==> src/rtl/motoro3_step_sequencer.sv <==
// Commutation step sequencer: PWM period counter, per-step period counter and
// electrical step index with a graceful stop at the end of the current step.
module motoro3_step_sequencer #(
   parameter int STEP_NUM = 12
) (
   input  logic        clk,
   input  logic        rst,
   input  logic        enable,
   input  logic        dirRev,
   input  logic [7:0]  pwmLen,
   input  logic [15:0] slLen,
   output logic [3:0]  lcStep,
   output logic [7:0]  pwmCnt,
   output logic        pwmTick,
   output logic [15:0] stepCnt,
   output logic        stepTick,
   output logic        cycleTick,
   output logic        running
);

   typedef enum logic [1:0] {
      ST_IDLE,
      ST_RUN,
      ST_STOPPING
   } state_t;

   localparam logic [4:0] STEP_NUM_W = 5'(STEP_NUM);
   localparam logic [3:0] STEP_LAST  = 4'(STEP_NUM - 1);

   state_t      state_q, state_d;
   logic [3:0]  lc_step_q, lc_step_d;
   logic [7:0]  pwm_cnt_q, pwm_cnt_d;
   logic [15:0] step_cnt_q, step_cnt_d;
   logic [7:0]  pwm_len_r_q, pwm_len_r_d;

   logic        active;
   logic [7:0]  pwm_len_eff;
   logic [15:0] sl_len_eff;
   logic        pwm_tick;
   logic        step_tick;
   logic        wrap;
   logic [3:0]  lc_step_adv;

   always_ff @(posedge clk or posedge rst) begin
      if (rst) begin
         state_q     <= ST_IDLE;
         lc_step_q   <= 4'd0;
         pwm_cnt_q   <= 8'd0;
         step_cnt_q  <= 16'd0;
         pwm_len_r_q <= 8'd1;
      end else begin
         state_q     <= state_d;
         lc_step_q   <= lc_step_d;
         pwm_cnt_q   <= pwm_cnt_d;
         step_cnt_q  <= step_cnt_d;
         pwm_len_r_q <= pwm_len_r_d;
      end
   end

   always_comb begin
      active      = (state_q != ST_IDLE);
      pwm_len_eff = (pwmLen == 8'd0) ? 8'd1 : pwmLen;
      sl_len_eff  = (slLen == 16'd0) ? 16'd1 : slLen;
      pwm_tick    = active && (pwm_cnt_q == pwm_len_r_q - 8'd1);
      // >= rather than == so a shrinking slLen ends the step at the next period end
      step_tick   = pwm_tick && (step_cnt_q >= sl_len_eff - 16'd1);

      wrap        = 1'b0;
      lc_step_adv = 4'd0;
      if ({1'b0, lc_step_q} >= STEP_NUM_W) begin
         lc_step_adv = 4'd0;
      end else if (!dirRev) begin
         wrap        = (lc_step_q == STEP_LAST);
         lc_step_adv = wrap ? 4'd0 : lc_step_q + 4'd1;
      end else begin
         wrap        = (lc_step_q == 4'd0);
         lc_step_adv = wrap ? STEP_LAST : lc_step_q - 4'd1;
      end
   end

   always_comb begin
      state_d     = state_q;
      lc_step_d   = lc_step_q;
      pwm_cnt_d   = pwm_cnt_q;
      step_cnt_d  = step_cnt_q;
      pwm_len_r_d = pwm_len_r_q;

      case (state_q)
         ST_IDLE: begin
            pwm_cnt_d  = 8'd0;
            step_cnt_d = 16'd0;
            if (enable) begin
               state_d     = ST_RUN;
               pwm_len_r_d = pwm_len_eff;
            end
         end
         ST_RUN, ST_STOPPING: begin
            pwm_cnt_d = pwm_tick ? 8'd0 : pwm_cnt_q + 8'd1;
            if (pwm_tick) begin
               pwm_len_r_d = pwm_len_eff;
            end
            if (step_tick) begin
               step_cnt_d = 16'd0;
               lc_step_d  = lc_step_adv;
            end else if (pwm_tick) begin
               step_cnt_d = step_cnt_q + 16'd1;
            end
            // A stop request only takes effect once the current step has finished
            if (!enable) begin
               state_d = step_tick ? ST_IDLE : ST_STOPPING;
            end else begin
               state_d = ST_RUN;
            end
         end
         default: begin
            state_d = ST_IDLE;
         end
      endcase
   end

   assign lcStep    = lc_step_q;
   assign pwmCnt    = pwm_cnt_q;
   assign stepCnt   = step_cnt_q;
   assign pwmTick   = pwm_tick;
   assign stepTick  = step_tick;
   assign cycleTick = step_tick && wrap;
   assign running   = active;

endmodule

==> config.mk <==
export PLATFORM = ihp-sg13g2
export DESIGN_NAME = motoro3_step_sequencer
export DESIGN_NICKNAME = d
export VERILOG_FILES = /design/src/rtl/motoro3_step_sequencer.sv
export SDC_FILE = /design/constraint.sdc
export NUM_CORES = 1
export LEC_CHECK = 0
export BUFFER_PORTS_ARGS = -buffer_cell sg13g2_buf_2
export CAP_MARGIN = 0
export CELL_PAD_IN_SITES_DETAIL_PLACEMENT = 1
export CELL_PAD_IN_SITES_GLOBAL_PLACEMENT = 1
export CORE_UTILIZATION = 46
export CTS_BUF_LIST = sg13g2_buf_4
export CTS_CLUSTER_DIAMETER = 150
export DETAILED_ROUTE_END_ITERATION = 10
export PLACE_DENSITY_LB_ADDON = 0.1
export SETUP_SLACK_MARGIN = 0.4
export SLEW_MARGIN = 20
export SYNTH_ARGS = -nofsm -noshare
export SYNTH_HDL_FRONTEND = slang
export SYNTH_SLANG_ARGS = --single-unit
==> constraint.sdc <==
create_clock -name clk -period 2.7 [get_ports clk]
set_input_delay 0 -clock clk [delete_from_list [all_inputs] [get_ports clk]]
set_output_delay 0 -clock clk [all_outputs]
set_load 0.01 [all_outputs]
==> results of run 1 <==
[metrics by stage]
stage / hold slack (ns) / area (µm²) / util [%] / std cells / total power [mW]
after floorplan: 0.0968 / 6240 / - / 467 / 1.10
after global placement: 0.171 / 6510 / 49.4 / 509 / 1.17
after detailed placement: 0.184 / 6510 / 49.4 / 509 / 1.18
after CTS: 0.00980 / 6800 / 51.6 / 529 / 1.45
after global routing: 0.0113 / 6910 / 52.4 / 540 / 1.52
final: 0.0162 / 6910 / 52.4 / 540 / 1.45
[cell type report]
cell class              instances  area share [%]
clock inverters                 2           0.158
inverters                      29            2.29
flip-flops and latches         38            27.0
repair buffers                105            14.0
multi-input cells             357            54.7
clock buffers                   9            1.89
[worst register-to-register path, stage by stage, from the launching register on]
cell      delay, ns
dfrbpq_1       0.23
nor2b_1        0.19
a21oi_1        0.12
or4_1          0.17
a221oi_1       0.22
a21o_1         0.24
nand4_1        0.14
buf_4          0.12
nor3_1         0.16
xor2_1         0.15
nand4_1        0.15
o21ai_1        0.07
[worst max path at each step]
stage                        to  depth (start not counted)
floorplan           stepCnt[14]                         11
global placement     stepCnt[6]                         13
detailed placement   stepCnt[7]                         13
CTS                 stepCnt[14]                         10
global route        stepCnt[14]                         11
finish              stepCnt[14]                         11
[registers in the layout (all words and copies together), names as in the netlist]
register / cells
pwm_len_r_q: 8
stepCnt: 16
lcStep: 4
state_q: 2
pwmCnt: 8
[power by group through the flow]
stage | logic, mW | clock network [mW] | registers [mW]
after detailed placement | 0.279 | 0 | 0.904
final | 0.291 | 0.262 | 0.895
after global routing | 0.322 | 0.292 | 0.905
after CTS | 0.289 | 0.265 | 0.896
after floorplan | 0.218 | 0 | 0.883
after global placement | 0.269 | 0 | 0.900
[cells in the mapped netlist (all sizes together) (9+ instances only)]
cell type	n
nand2	29
nor2	33
xnor2	26
o21ai	49
inv	29
nand4	26
and2	17
and3	9
xor2	9
nor3	18
nor4	16
dfrbpq	38
buf	43
a21oi	28
nor2b	14
mux2	12
nand3	26
[repair_timing]
item | 4_1_cts | 5_1_grt
hold endpoints to repair | 10 | 0
setup buffers | 0 | 11
endpoints found under the setup margin | 0 | 15
hold buffers | 9 | 0
gates resized for setup | 0 | 1
[metal layers]
layer / GRT usage [%] / up-vias / part of all wire [%] / routed length (µm)
Metal1: - / 1816 / - / -
Metal2: 23.3 / 1668 / 56 / 8080
Metal3: 12.0 / 54 / 41 / 5920
Metal4: 0 / 0 / 2.2 / 314
Metal5: 0 / - / 0 / 0
[kinds of logic (layout without fill, tap and decap cells)]
kind of cell / Yosys count / count (layout) / synth area share [%]
xor+xnor: 35 / 35 / 8.14
compound gates: 98 / 98 / 15.5
buf+inv: 72 / 145 / 9.80
flops: 38 / 38 / 29.8
simple gates: 212 / 212 / 33.2
mux: 12 / 12 / 3.49
==> summary.md, run 1 <==
| Metric | Value |
|---|---|
| Status | `finished clean` |
| Seq/Total Area, Yosys | `29.8%` |
| FILL cells | `957` |
| Area of the multi-input gates | `3780 µm²` |
| Synth area leader | `dfrbpq_1` |
| Largest net degree at the start of global routing | `9` |
| CTS tree | `built` |
| Drt pass-1 iters | `4` |
| Synth area leaders | `dfrbpq_1, o21ai_1, xnor2_1, nand4_1, a21oi_1` |
| Max Slew Vio Count | `0` |
| HP Class | `primary input to asynchronous set/reset pin` |
| Combinational power share | `20.1%` |
| CTS Buf Count | `9` |
| Core box area | `13200 µm²` |
| Antenna diodes | `0` |
| Slew HR | `80.8%` |
| Most used cell, CP | `nand4_1` |
| Fmax | `0.478 GHz` |
| Die Wd | `151 µm` |
| Drt drc | `0` |
| Most common cell after layout, fill and taps aside | `buf_2` |
| CP max stage cell | `a21o_1` |
| Post-Place Worst Slack | `0.300 ns` |
| Post-route ant nets | `0` |
| Rows | `30` |
| Routed WL per cell | `26.5 µm` |
| Root buffer cell | `buf_4` |
| Die Height | `151 µm` |
| DR vias | `3538` |
| Tot GR Track Use | `8.48%` |
| Crit path DAT | `2.19 ns` |
| Worst-Skew Late Latency | `0.23 ns` |
| Crit path from | `pwm_len_r_q[0]` |
| Max Root-Sink Buffers | `2` |
| Leakage | `371 nW` |
| Largest delay contributor family on the critical path | `simple AND/OR/NAND/NOR gates` |
| Internal | `1.10 mW` |
| Area added between synthesis and finish | `10.7%` |
| Clock skew | `0.00781 ns` |
| Minimum clock period | `2.09 ns` |
| Most used DFF post-synth | `dfrbpq_1` |
| Peak VDD IR | `2.31 mV` |
| Initial drt markers | `186` |
| Cell Area, Synth | `6240 µm²` |
| First-pass GRT wire length | `23200 µm` |
| Startpoint types | `flip-flop` |
| Vias in the first global route | `3633` |
| Worst Max-Slew Pin Slew | `0.481 ns` |
| Clk pwr share | `18.1%` |
| Hpwl dp | `11300 µm` |
| Initial Util | `47.4%` |
| Worst setup path category | `flip-flop to flip-flop` |
| Max-Cap Viols | `0` |
| Syn Nets | `495` |
| Number of distinct library cells after synthesis | `34` |
| Required @ worst endpoint | `2.80 ns` |
| Share of the synthesized area in the top cell type | `29.8%` |
| Nets | `568` |
| Register clock-pin slew on the reported worst setup and hold paths | `0.05 ns` |
| Final period util | `77.5%` |
| RSZ-0062 raised after global routing | `false` |
| CP Cell Sequence | `nor2b_1 > a21oi_1 > or4_1 > a221oi_1 > a21o_1 > nand4_1 > buf_4 > nor3_1 > xor2_1 > nand4_1 > o21ai_1` |
| Initial antenna violation count | `0` |
| WL final | `14300 µm` |
| Ports | `60` |
| Share of cells above drive strength 1 | `15.4%` |
| Final RePlAce weighted congestion | `0.489` |
| Final hold viol count | `0` |
| Vias per cell | `6.55` |
| Setup TNS | `0 ns` |
| CTS sink count | `38` |
| Reg2reg setup slack | `0.61 ns` |
| Most frequent cells in the layout | `buf_2, o21ai_1, dfrbpq_1` |
| Overflow after GRT | `0` |
| Synth Instances | `467` |
| Cell area power density | `210 nW/µm²` |
| Reg-to-Reg End | `stepCnt[14]` |
| Buffers on Ports | `59` |
| Synth warn | `1` |
| # Taps | `0` |
| Sequential Area | `1860 µm²` |
| Worst reg2reg path depth | `11` |
| Die area | `22900 µm²` |
| Syn Area/Cell | `13.4 µm²` |
| H-tree depth | `3` |
| Final setup viols | `0` |
| Net Sw Frac | `23.9%` |
| Worst R2R Start | `pwm_len_r_q[0]` |
| CP Capture Type | `flip-flop` |
| Critical path buffers and inverters | `1` |
| Max FO, Critical Path | `7` |
| Setup slack after layout | `0.606 ns` |
| Flops & latches, synth | `38` |
| P_sw | `0.346 mW` |
| Reg power frac | `61.8%` |
| Pins over their fanout limit | `0` |
| Largest stage delay, worst path | `0.24 ns` |
Power figures use the tool's default switching activity.
==> run 2, diff against run 1 <==
==> constraint.sdc (replaced) <==
create_clock -name clk -period 2.1 [get_ports clk]
set_input_delay 0 -clock clk [delete_from_list [all_inputs] [get_ports clk]]
set_output_delay 0 -clock clk [all_outputs]
set_load 0.01 [all_outputs]
==> run 2 against run 1 <==
  * Wire length is 12% higher
  * Critical path type is now flip-flop to output pin
  * Clock-buffer cell count stayed put
  * Flip-flop and latch count stayed put
  * Cell area is 13% higher
==> summary.md, run 2 (synthesis results as in run 1) <==
| Metric | Value |
|---|---|
| Status | `finished clean` |
| Peak VDD IR | `2.60 mV (+13%)` |
| Max Root-Sink Buffers | `2 (unchanged)` |
| Max Slew Vio Count | `0 (unchanged)` |
| Area added between synthesis and finish | `24.6%` |
| HP Class | `primary input to asynchronous set/reset pin` |
| CP Capture Type | `output pin` |
| Cell area power density | `254 nW/µm² (+21%)` |
| Max-Cap Viols | `0 (unchanged)` |
| RSZ-0062 raised after global routing | `true` |
| Antenna diodes | `0 (unchanged)` |
| Pins over their fanout limit | `0 (unchanged)` |
| Minimum clock period | `1.86 ns` |
| Max FO, Critical Path | `4 (-3)` |
| Max FFs per register | `16 (unchanged)` |
| Critical path buffers and inverters | `5 (+4)` |
| Most common cell after layout, fill and taps aside | `buf_2` |
| Reg2reg setup slack | `0.25 ns (-0.36 ns)` |
| Slew HR | `86.8% (+6.0 points)` |
| Fin area | `7770 µm² (+13%)` |
| Worst Max-Slew Pin Slew | `0.331 ns (-0.150 ns)` |
| Tot GR Track Use | `9.03% (+0.55 points)` |
| First-pass GRT wire length | `24800 µm (+6.9%)` |
| Root buffer cell | `buf_4` |
| Register clock-pin slew on the reported worst setup and hold paths | `0.05 ns (about the same)` |
| Core box area | `13200 µm² (unchanged)` |
| Post-route ant nets | `0 (unchanged)` |
| Largest stage delay, worst path | `0.20 ns (-0.04 ns)` |
| Worst-Skew Late Latency | `0.23 ns (about the same)` |
| Initial Util | `47.4% (unchanged)` |
| Leakage | `310 nW (-17%)` |
| Placed cell areas | `6670 µm² (+2.4%)` |
| Non-Filler Instances | `608 (+13%)` |
| Die area | `22900 µm² (unchanged)` |
| Overflow after GRT | `0 (unchanged)` |
| Clock skew | `0.0119 ns (+0.00409 ns)` |
| WL final | `16100 µm (+12%)` |
| Buffers on Ports | `59 (unchanged)` |
| CTS tree | `built` |
| Final period util | `88.5%` |
| CP max stage cell | `dfrbpq_2` |
| Most frequent cells in the layout | `buf_2, buf_1, o21ai_1` |
| Final setup viols | `0 (unchanged)` |
| Final core occ | `59.0% (+6.6 points)` |
| Post-Place Worst Slack | `-0.0263 ns (-0.326 ns)` |
| Hold slack final | `0.104 ns (+0.0880 ns)` |
| Largest net degree at the start of global routing | `9 (unchanged)` |
| Initial drt markers | `261 (+40%)` |
| Die Wd | `151 µm (unchanged)` |
| Initial antenna violation count | `0 (unchanged)` |
| Worst reg2reg path depth | `14 (+3)` |
| Final hold viol count | `0 (unchanged)` |
| Ports | `60 (unchanged)` |
| Share of cells above drive strength 1 | `26.0% (+11 points)` |
| Vias per cell | `6.38 (-2.6%)` |
| Largest delay contributor family on the critical path | `compound AO/OA/AOI/OAI gates` |
| CTS sink count | `38 (unchanged)` |
| Crit path DAT | `1.86 ns (-0.33 ns)` |
| Setup slack after layout | `0.242 ns (-0.365 ns)` |
| Die Height | `151 µm (unchanged)` |
| Worst R2R Start | `pwm_len_r_q[0]` |
| Worst setup path category | `flip-flop to output pin` |
| Drt pass-1 iters | `4 (unchanged)` |
| H-tree depth | `3 (unchanged)` |
| DR vias | `3879 (+9.6%)` |
| Hpwl dp | `11500 µm (+2.0%)` |
| Drt drc | `0 (unchanged)` |
| CTS Buf Count | `9 (unchanged)` |
| Routed WL per cell | `26.4 µm (-0.33%)` |
| # Taps | `0 (unchanged)` |
| Startpoint types | `flip-flop` |
| Rows | `30 (unchanged)` |
| Nets | `631 (+11%)` |
| CP Cell Sequence | `xnor2_1 > buf_1 > nand3b_1 > a21oi_2 > nor4_2 > o21ai_1 > a21o_1 > a21o_2 > and3_1 > buf_2 > o21ai_1 > buf_2 > inv_2 > buf_8` |
| Vias in the first global route | `3873 (+6.6%)` |
| Final RePlAce weighted congestion | `0.492 (+0.61%)` |
| Fmax | `0.538 GHz` |
| Total power | `1.97 mW (+36%)` |
| Required @ worst endpoint | `2.10 ns (-0.70 ns)` |
| Placed Cells | `523 (+2.8%)` |
| Setup TNS | `0 ns (unchanged)` |
| Reg-to-Reg End | `stepCnt[11]` |
## run 2: cell types whose count changed in the layout (fill, tap and decap cells not counted), sizes merged
cell | previous run | this run
inv | 31 | 36
buf | 105 | 168
## run 2: report_power, final
| part | switching (mW) | internal (mW) | total (mW) |
|---|---|---|---|
| combinational | 0.234 | 0.223 | 0.457 |
| clock | 0.187 | 0.167 | 0.355 |
| sequential | 0.0689 | 1.09 | 1.16 |
| total | 0.491 | 1.48 | 1.97 |
## run 2: metal layers
metal / wire length [µm] / GRT usage (%) / vias up
Metal3: 6330 / 12.7 / 78
Metal5: 0 / 0 / -
Metal1: - / - / 1944
Metal4: 423 / 0 / 0
Metal2: 9320 / 24.9 / 1857
## run 2: what timing repair did
| item | 4_1_cts | 5_1_grt |
|---|---|---|
| hold buffers | 9 | 0 |
| hold endpoints to repair | 10 | 0 |
| pin swaps | 32 | 40 |
| resized for setup | 21 | 45 |
| setup buffers | 33 | 27 |
| setup endpoints to repair | 31 | 35 |
## run 2: how the worst max path moves through the flow
stage	to	cells after the start	start
3_3_place_gp	cycleTick	13	slLen[10]
5_1_grt	stepCnt[11]	14	pwm_len_r_q[0]
3_5_place_dp	cycleTick	13	slLen[10]
4_1_cts	cycleTick	12	stepCnt[9]
2_1_floorplan	stepCnt[15]	11	pwm_len_r_q[0]
6_report	stepTick	14	stepCnt[9]
## run 2: final cells by class
type / instances / area [µm²]
Fill cell: 964 / 5400
Sequential cell: 38 / 1880
Timing Repair Buffer: 168 / 1620
Clock buffer: 9 / 131
Clock inverter: 7 / 38.1
Inverter: 29 / 163
Multi-Input combinational cell: 357 / 3940
==> run 3, diff against run 2 <==
==> constraint.sdc (replaced) <==
create_clock -name clk -period 2.1 [get_ports clk]
set_input_delay 0.105 -clock clk [delete_from_list [all_inputs] [get_ports clk]]
set_output_delay 0.105 -clock clk [all_outputs]
set_load 0.01 [all_outputs]
==> run 3 against run 2 <==
  * Sequential power barely moved
  * Clock-buffer cell count did not move
  * Non-clock buffer count fell by 5
  * Worst setup slack got worse by 0.093 ns
  * Via count fell by 2.5%
  * First-iteration DRC count rose by 9.6%
  * Clock power fell by 3%
  * Global-route usage barely moved
  * Sequential share of layout area rose by 0.11 points
  * Wire length fell by 3.8%
  * Die area did not move
==> summary.md, run 3 (synthesis results as in run 1) <==
| Metric | Value |
|---|---|
| Max FFs per register | `16 (unchanged)` |
| First-pass GRT wire length | `24700 µm (-0.52%)` |
| Total power | `1.96 mW (-0.40%)` |
| Register clock-pin slew on the reported worst setup and hold paths | `0.04 ns (about the same)` |
| Sequential Area | `1880 µm² (-0.19%)` |
| Startpoint types | `flip-flop` |
| # Taps | `0 (unchanged)` |
| Fmax | `0.512 GHz (-4.8%)` |
| CTS sink count | `38 (unchanged)` |
| Worst-Skew Late Latency | `0.23 ns (about the same)` |
| Root buffer cell | `buf_4` |
| Ports | `60 (unchanged)` |
| Share of cells above drive strength 1 | `25.0% (-0.95 points)` |
| Antenna diodes | `0 (unchanged)` |
| Drt drc | `0 (unchanged)` |
| Die area | `22900 µm² (unchanged)` |
| Rows | `30 (unchanged)` |
| Minimum clock period | `1.95 ns (+0.0930 ns)` |
| Worst setup path category | `flip-flop to flip-flop` |
| Metal3 wire len | `6270 µm (-0.95%)` |
| Initial antenna violation count | `0 (unchanged)` |
| Hpwl dp | `11400 µm (-0.71%)` |
| Initial drt markers | `286 (+9.6%)` |
| GR Layer Usage Metal2 | `24.8% (-0.16 points)` |
| Final hold viol count | `0 (unchanged)` |
| Required @ worst endpoint | `2.19 ns (+0.09 ns)` |
| Area added between synthesis and finish | `23.8%` |
| Placed cell areas | `6690 µm² (+0.33%)` |
| Crit path DAT | `2.05 ns (+0.19 ns)` |
| Initial Util | `47.4% (unchanged)` |
| Final setup viols | `0 (unchanged)` |
| Hold buffer count at cts | `0 (-9)` |
| Drt pass-1 iters | `7 (+3)` |
| Max Root-Sink Buffers | `2 (unchanged)` |
| Vias in the first global route | `3892 (+0.49%)` |
| Post-route ant nets | `0 (unchanged)` |
| Hold slack final | `0.0471 ns (-0.0572 ns)` |
| Metal2 WL | `8740 µm (-6.2%)` |
| Area of the multi-input gates | `3920 µm² (-0.46%)` |
| Core box area | `13200 µm² (unchanged)` |
| Slew HR | `88.1% (+1.3 points)` |
| Nets | `626 (-0.79%)` |
| Fin area | `7730 µm² (-0.63%)` |
| DR WL Metal4 | `454 µm (+7.3%)` |
| Metal3 global-route usage | `12.8% (+0.075 points)` |
| FILL cells | `993 (+3.0%)` |
| Status | `finished clean` |
| Peak VDD IR | `3.50 mV (+34%)` |
| CTS tree | `built` |
| Max FO, Critical Path | `5 (+1)` |
| Buffers on Ports | `59 (unchanged)` |
| WL final | `15500 µm (-3.8%)` |
| Leakage | `312 nW (+0.86%)` |
| Final period util | `92.9% (+4.4 points)` |
| GR Util Metal4 | `0% (unchanged)` |
| Final RePlAce weighted congestion | `0.487 (-0.94%)` |
| Overflow after GRT | `0 (unchanged)` |
| H-tree depth | `3 (unchanged)` |
| Die Wd | `151 µm (unchanged)` |
| Tot GR Track Use | `9.02% (-0.013 points)` |
| Max Slew Vio Count | `0 (unchanged)` |
| Max-Cap Viols | `0 (unchanged)` |
| Die Height | `151 µm (unchanged)` |
| RSZ-0062 raised after global routing | `true` |
| Cell area power density | `254 nW/µm² (+0.23%)` |
| Most frequent cells in the layout | `buf_2, buf_1, o21ai_1` |
| HP Class | `primary input to flip-flop` |
| Largest net degree at the start of global routing | `9 (unchanged)` |
| Routed WL per cell | `25.6 µm (-3.0%)` |
| Most common cell after layout, fill and taps aside | `buf_2` |
| Worst Max-Slew Pin Slew | `0.299 ns (-0.0317 ns)` |
| CTS Buf Count | `9 (unchanged)` |
| DR vias | `3782 (-2.5%)` |
| CP Capture Type | `flip-flop` |
| Vias per cell | `6.27 (-1.7%)` |
| Pins over their fanout limit | `0 (unchanged)` |
| Gr busiest metal | `Metal2` |
| Clock skew | `0.00655 ns (-0.00535 ns)` |
==> run 3: stage by stage <==
step | setup slack [ns] | util, % | setup TNS (ns) | std cells
6_report | 0.148 | 58.7 | 0 | 603
5_1_grt | 0.0295 | 58.7 | 0 | 603
4_1_cts | 0.191 | 56.6 | 0 | 586
3_5_place_dp | -0.0722 | 50.8 | -0.615 | 525
3_3_place_gp | 0.00727 | 50.8 | 0 | 525
2_1_floorplan | 0.280 | - | 0 | 467
==> run 3: worst max-delay path, cell delays in order (launching register included) <==
cell and delay, ns:
dfrbpq_2 0.20, nor2b_2 0.15, a21oi_2 0.09, or4_1 0.16, a221oi_1 0.25, a21o_1 0.20, buf_1 0.09, nand4_1 0.10
buf_2 0.13, buf_2 0.09, nor2_2 0.07, xor2_1 0.11, nand4_1 0.12, o21ai_1 0.07
==> run 3: worst paths after layout <==
kind                                 from        endpoint  slack (ns)  cells past startpoint
setup / recovery           pwm_len_r_q[0]      stepCnt[6]        0.15                     13
hold / removal                     enable      state_q[0]        0.05                      2
setup reg to reg           pwm_len_r_q[0]      stepCnt[6]        0.15                     13
hold reg to reg                 pwmCnt[6]       pwmCnt[6]        0.33                      2
max in group asynchronous             rst       pwmCnt[4]        1.36                      4
min in group asynchronous             rst  pwm_len_r_q[6]        0.17                      2
==> run 3: cell type report <==
cell class | count | share of cell area, %
multi-input combinational | 357 | 50.7
clock buffer | 9 | 1.69
clock inverter | 7 | 0.493
timing repair buffer | 163 | 20.7
inverter | 29 | 2.09
sequential | 38 | 24.3
==> run 3: repair_timing <==
item	4_1_cts	5_1_grt
pin swaps	42	34
setup buffers	45	17
resized for setup	43	24
endpoints found under the setup margin	31	35
==> run 3: routing by layer <==
metal,vias up,share of wire (%)
Metal1,1933,-
Metal2,1761,57
Metal3,88,41
Metal4,0,2.9
Metal5,-,0
==> run 3: power by group <==
| part | internal, mW | switching [mW] |
|---|---|---|
| registers | 1.09 | 0.0691 |
| clock network | 0.167 | 0.176 |
| logic | 0.232 | 0.229 |
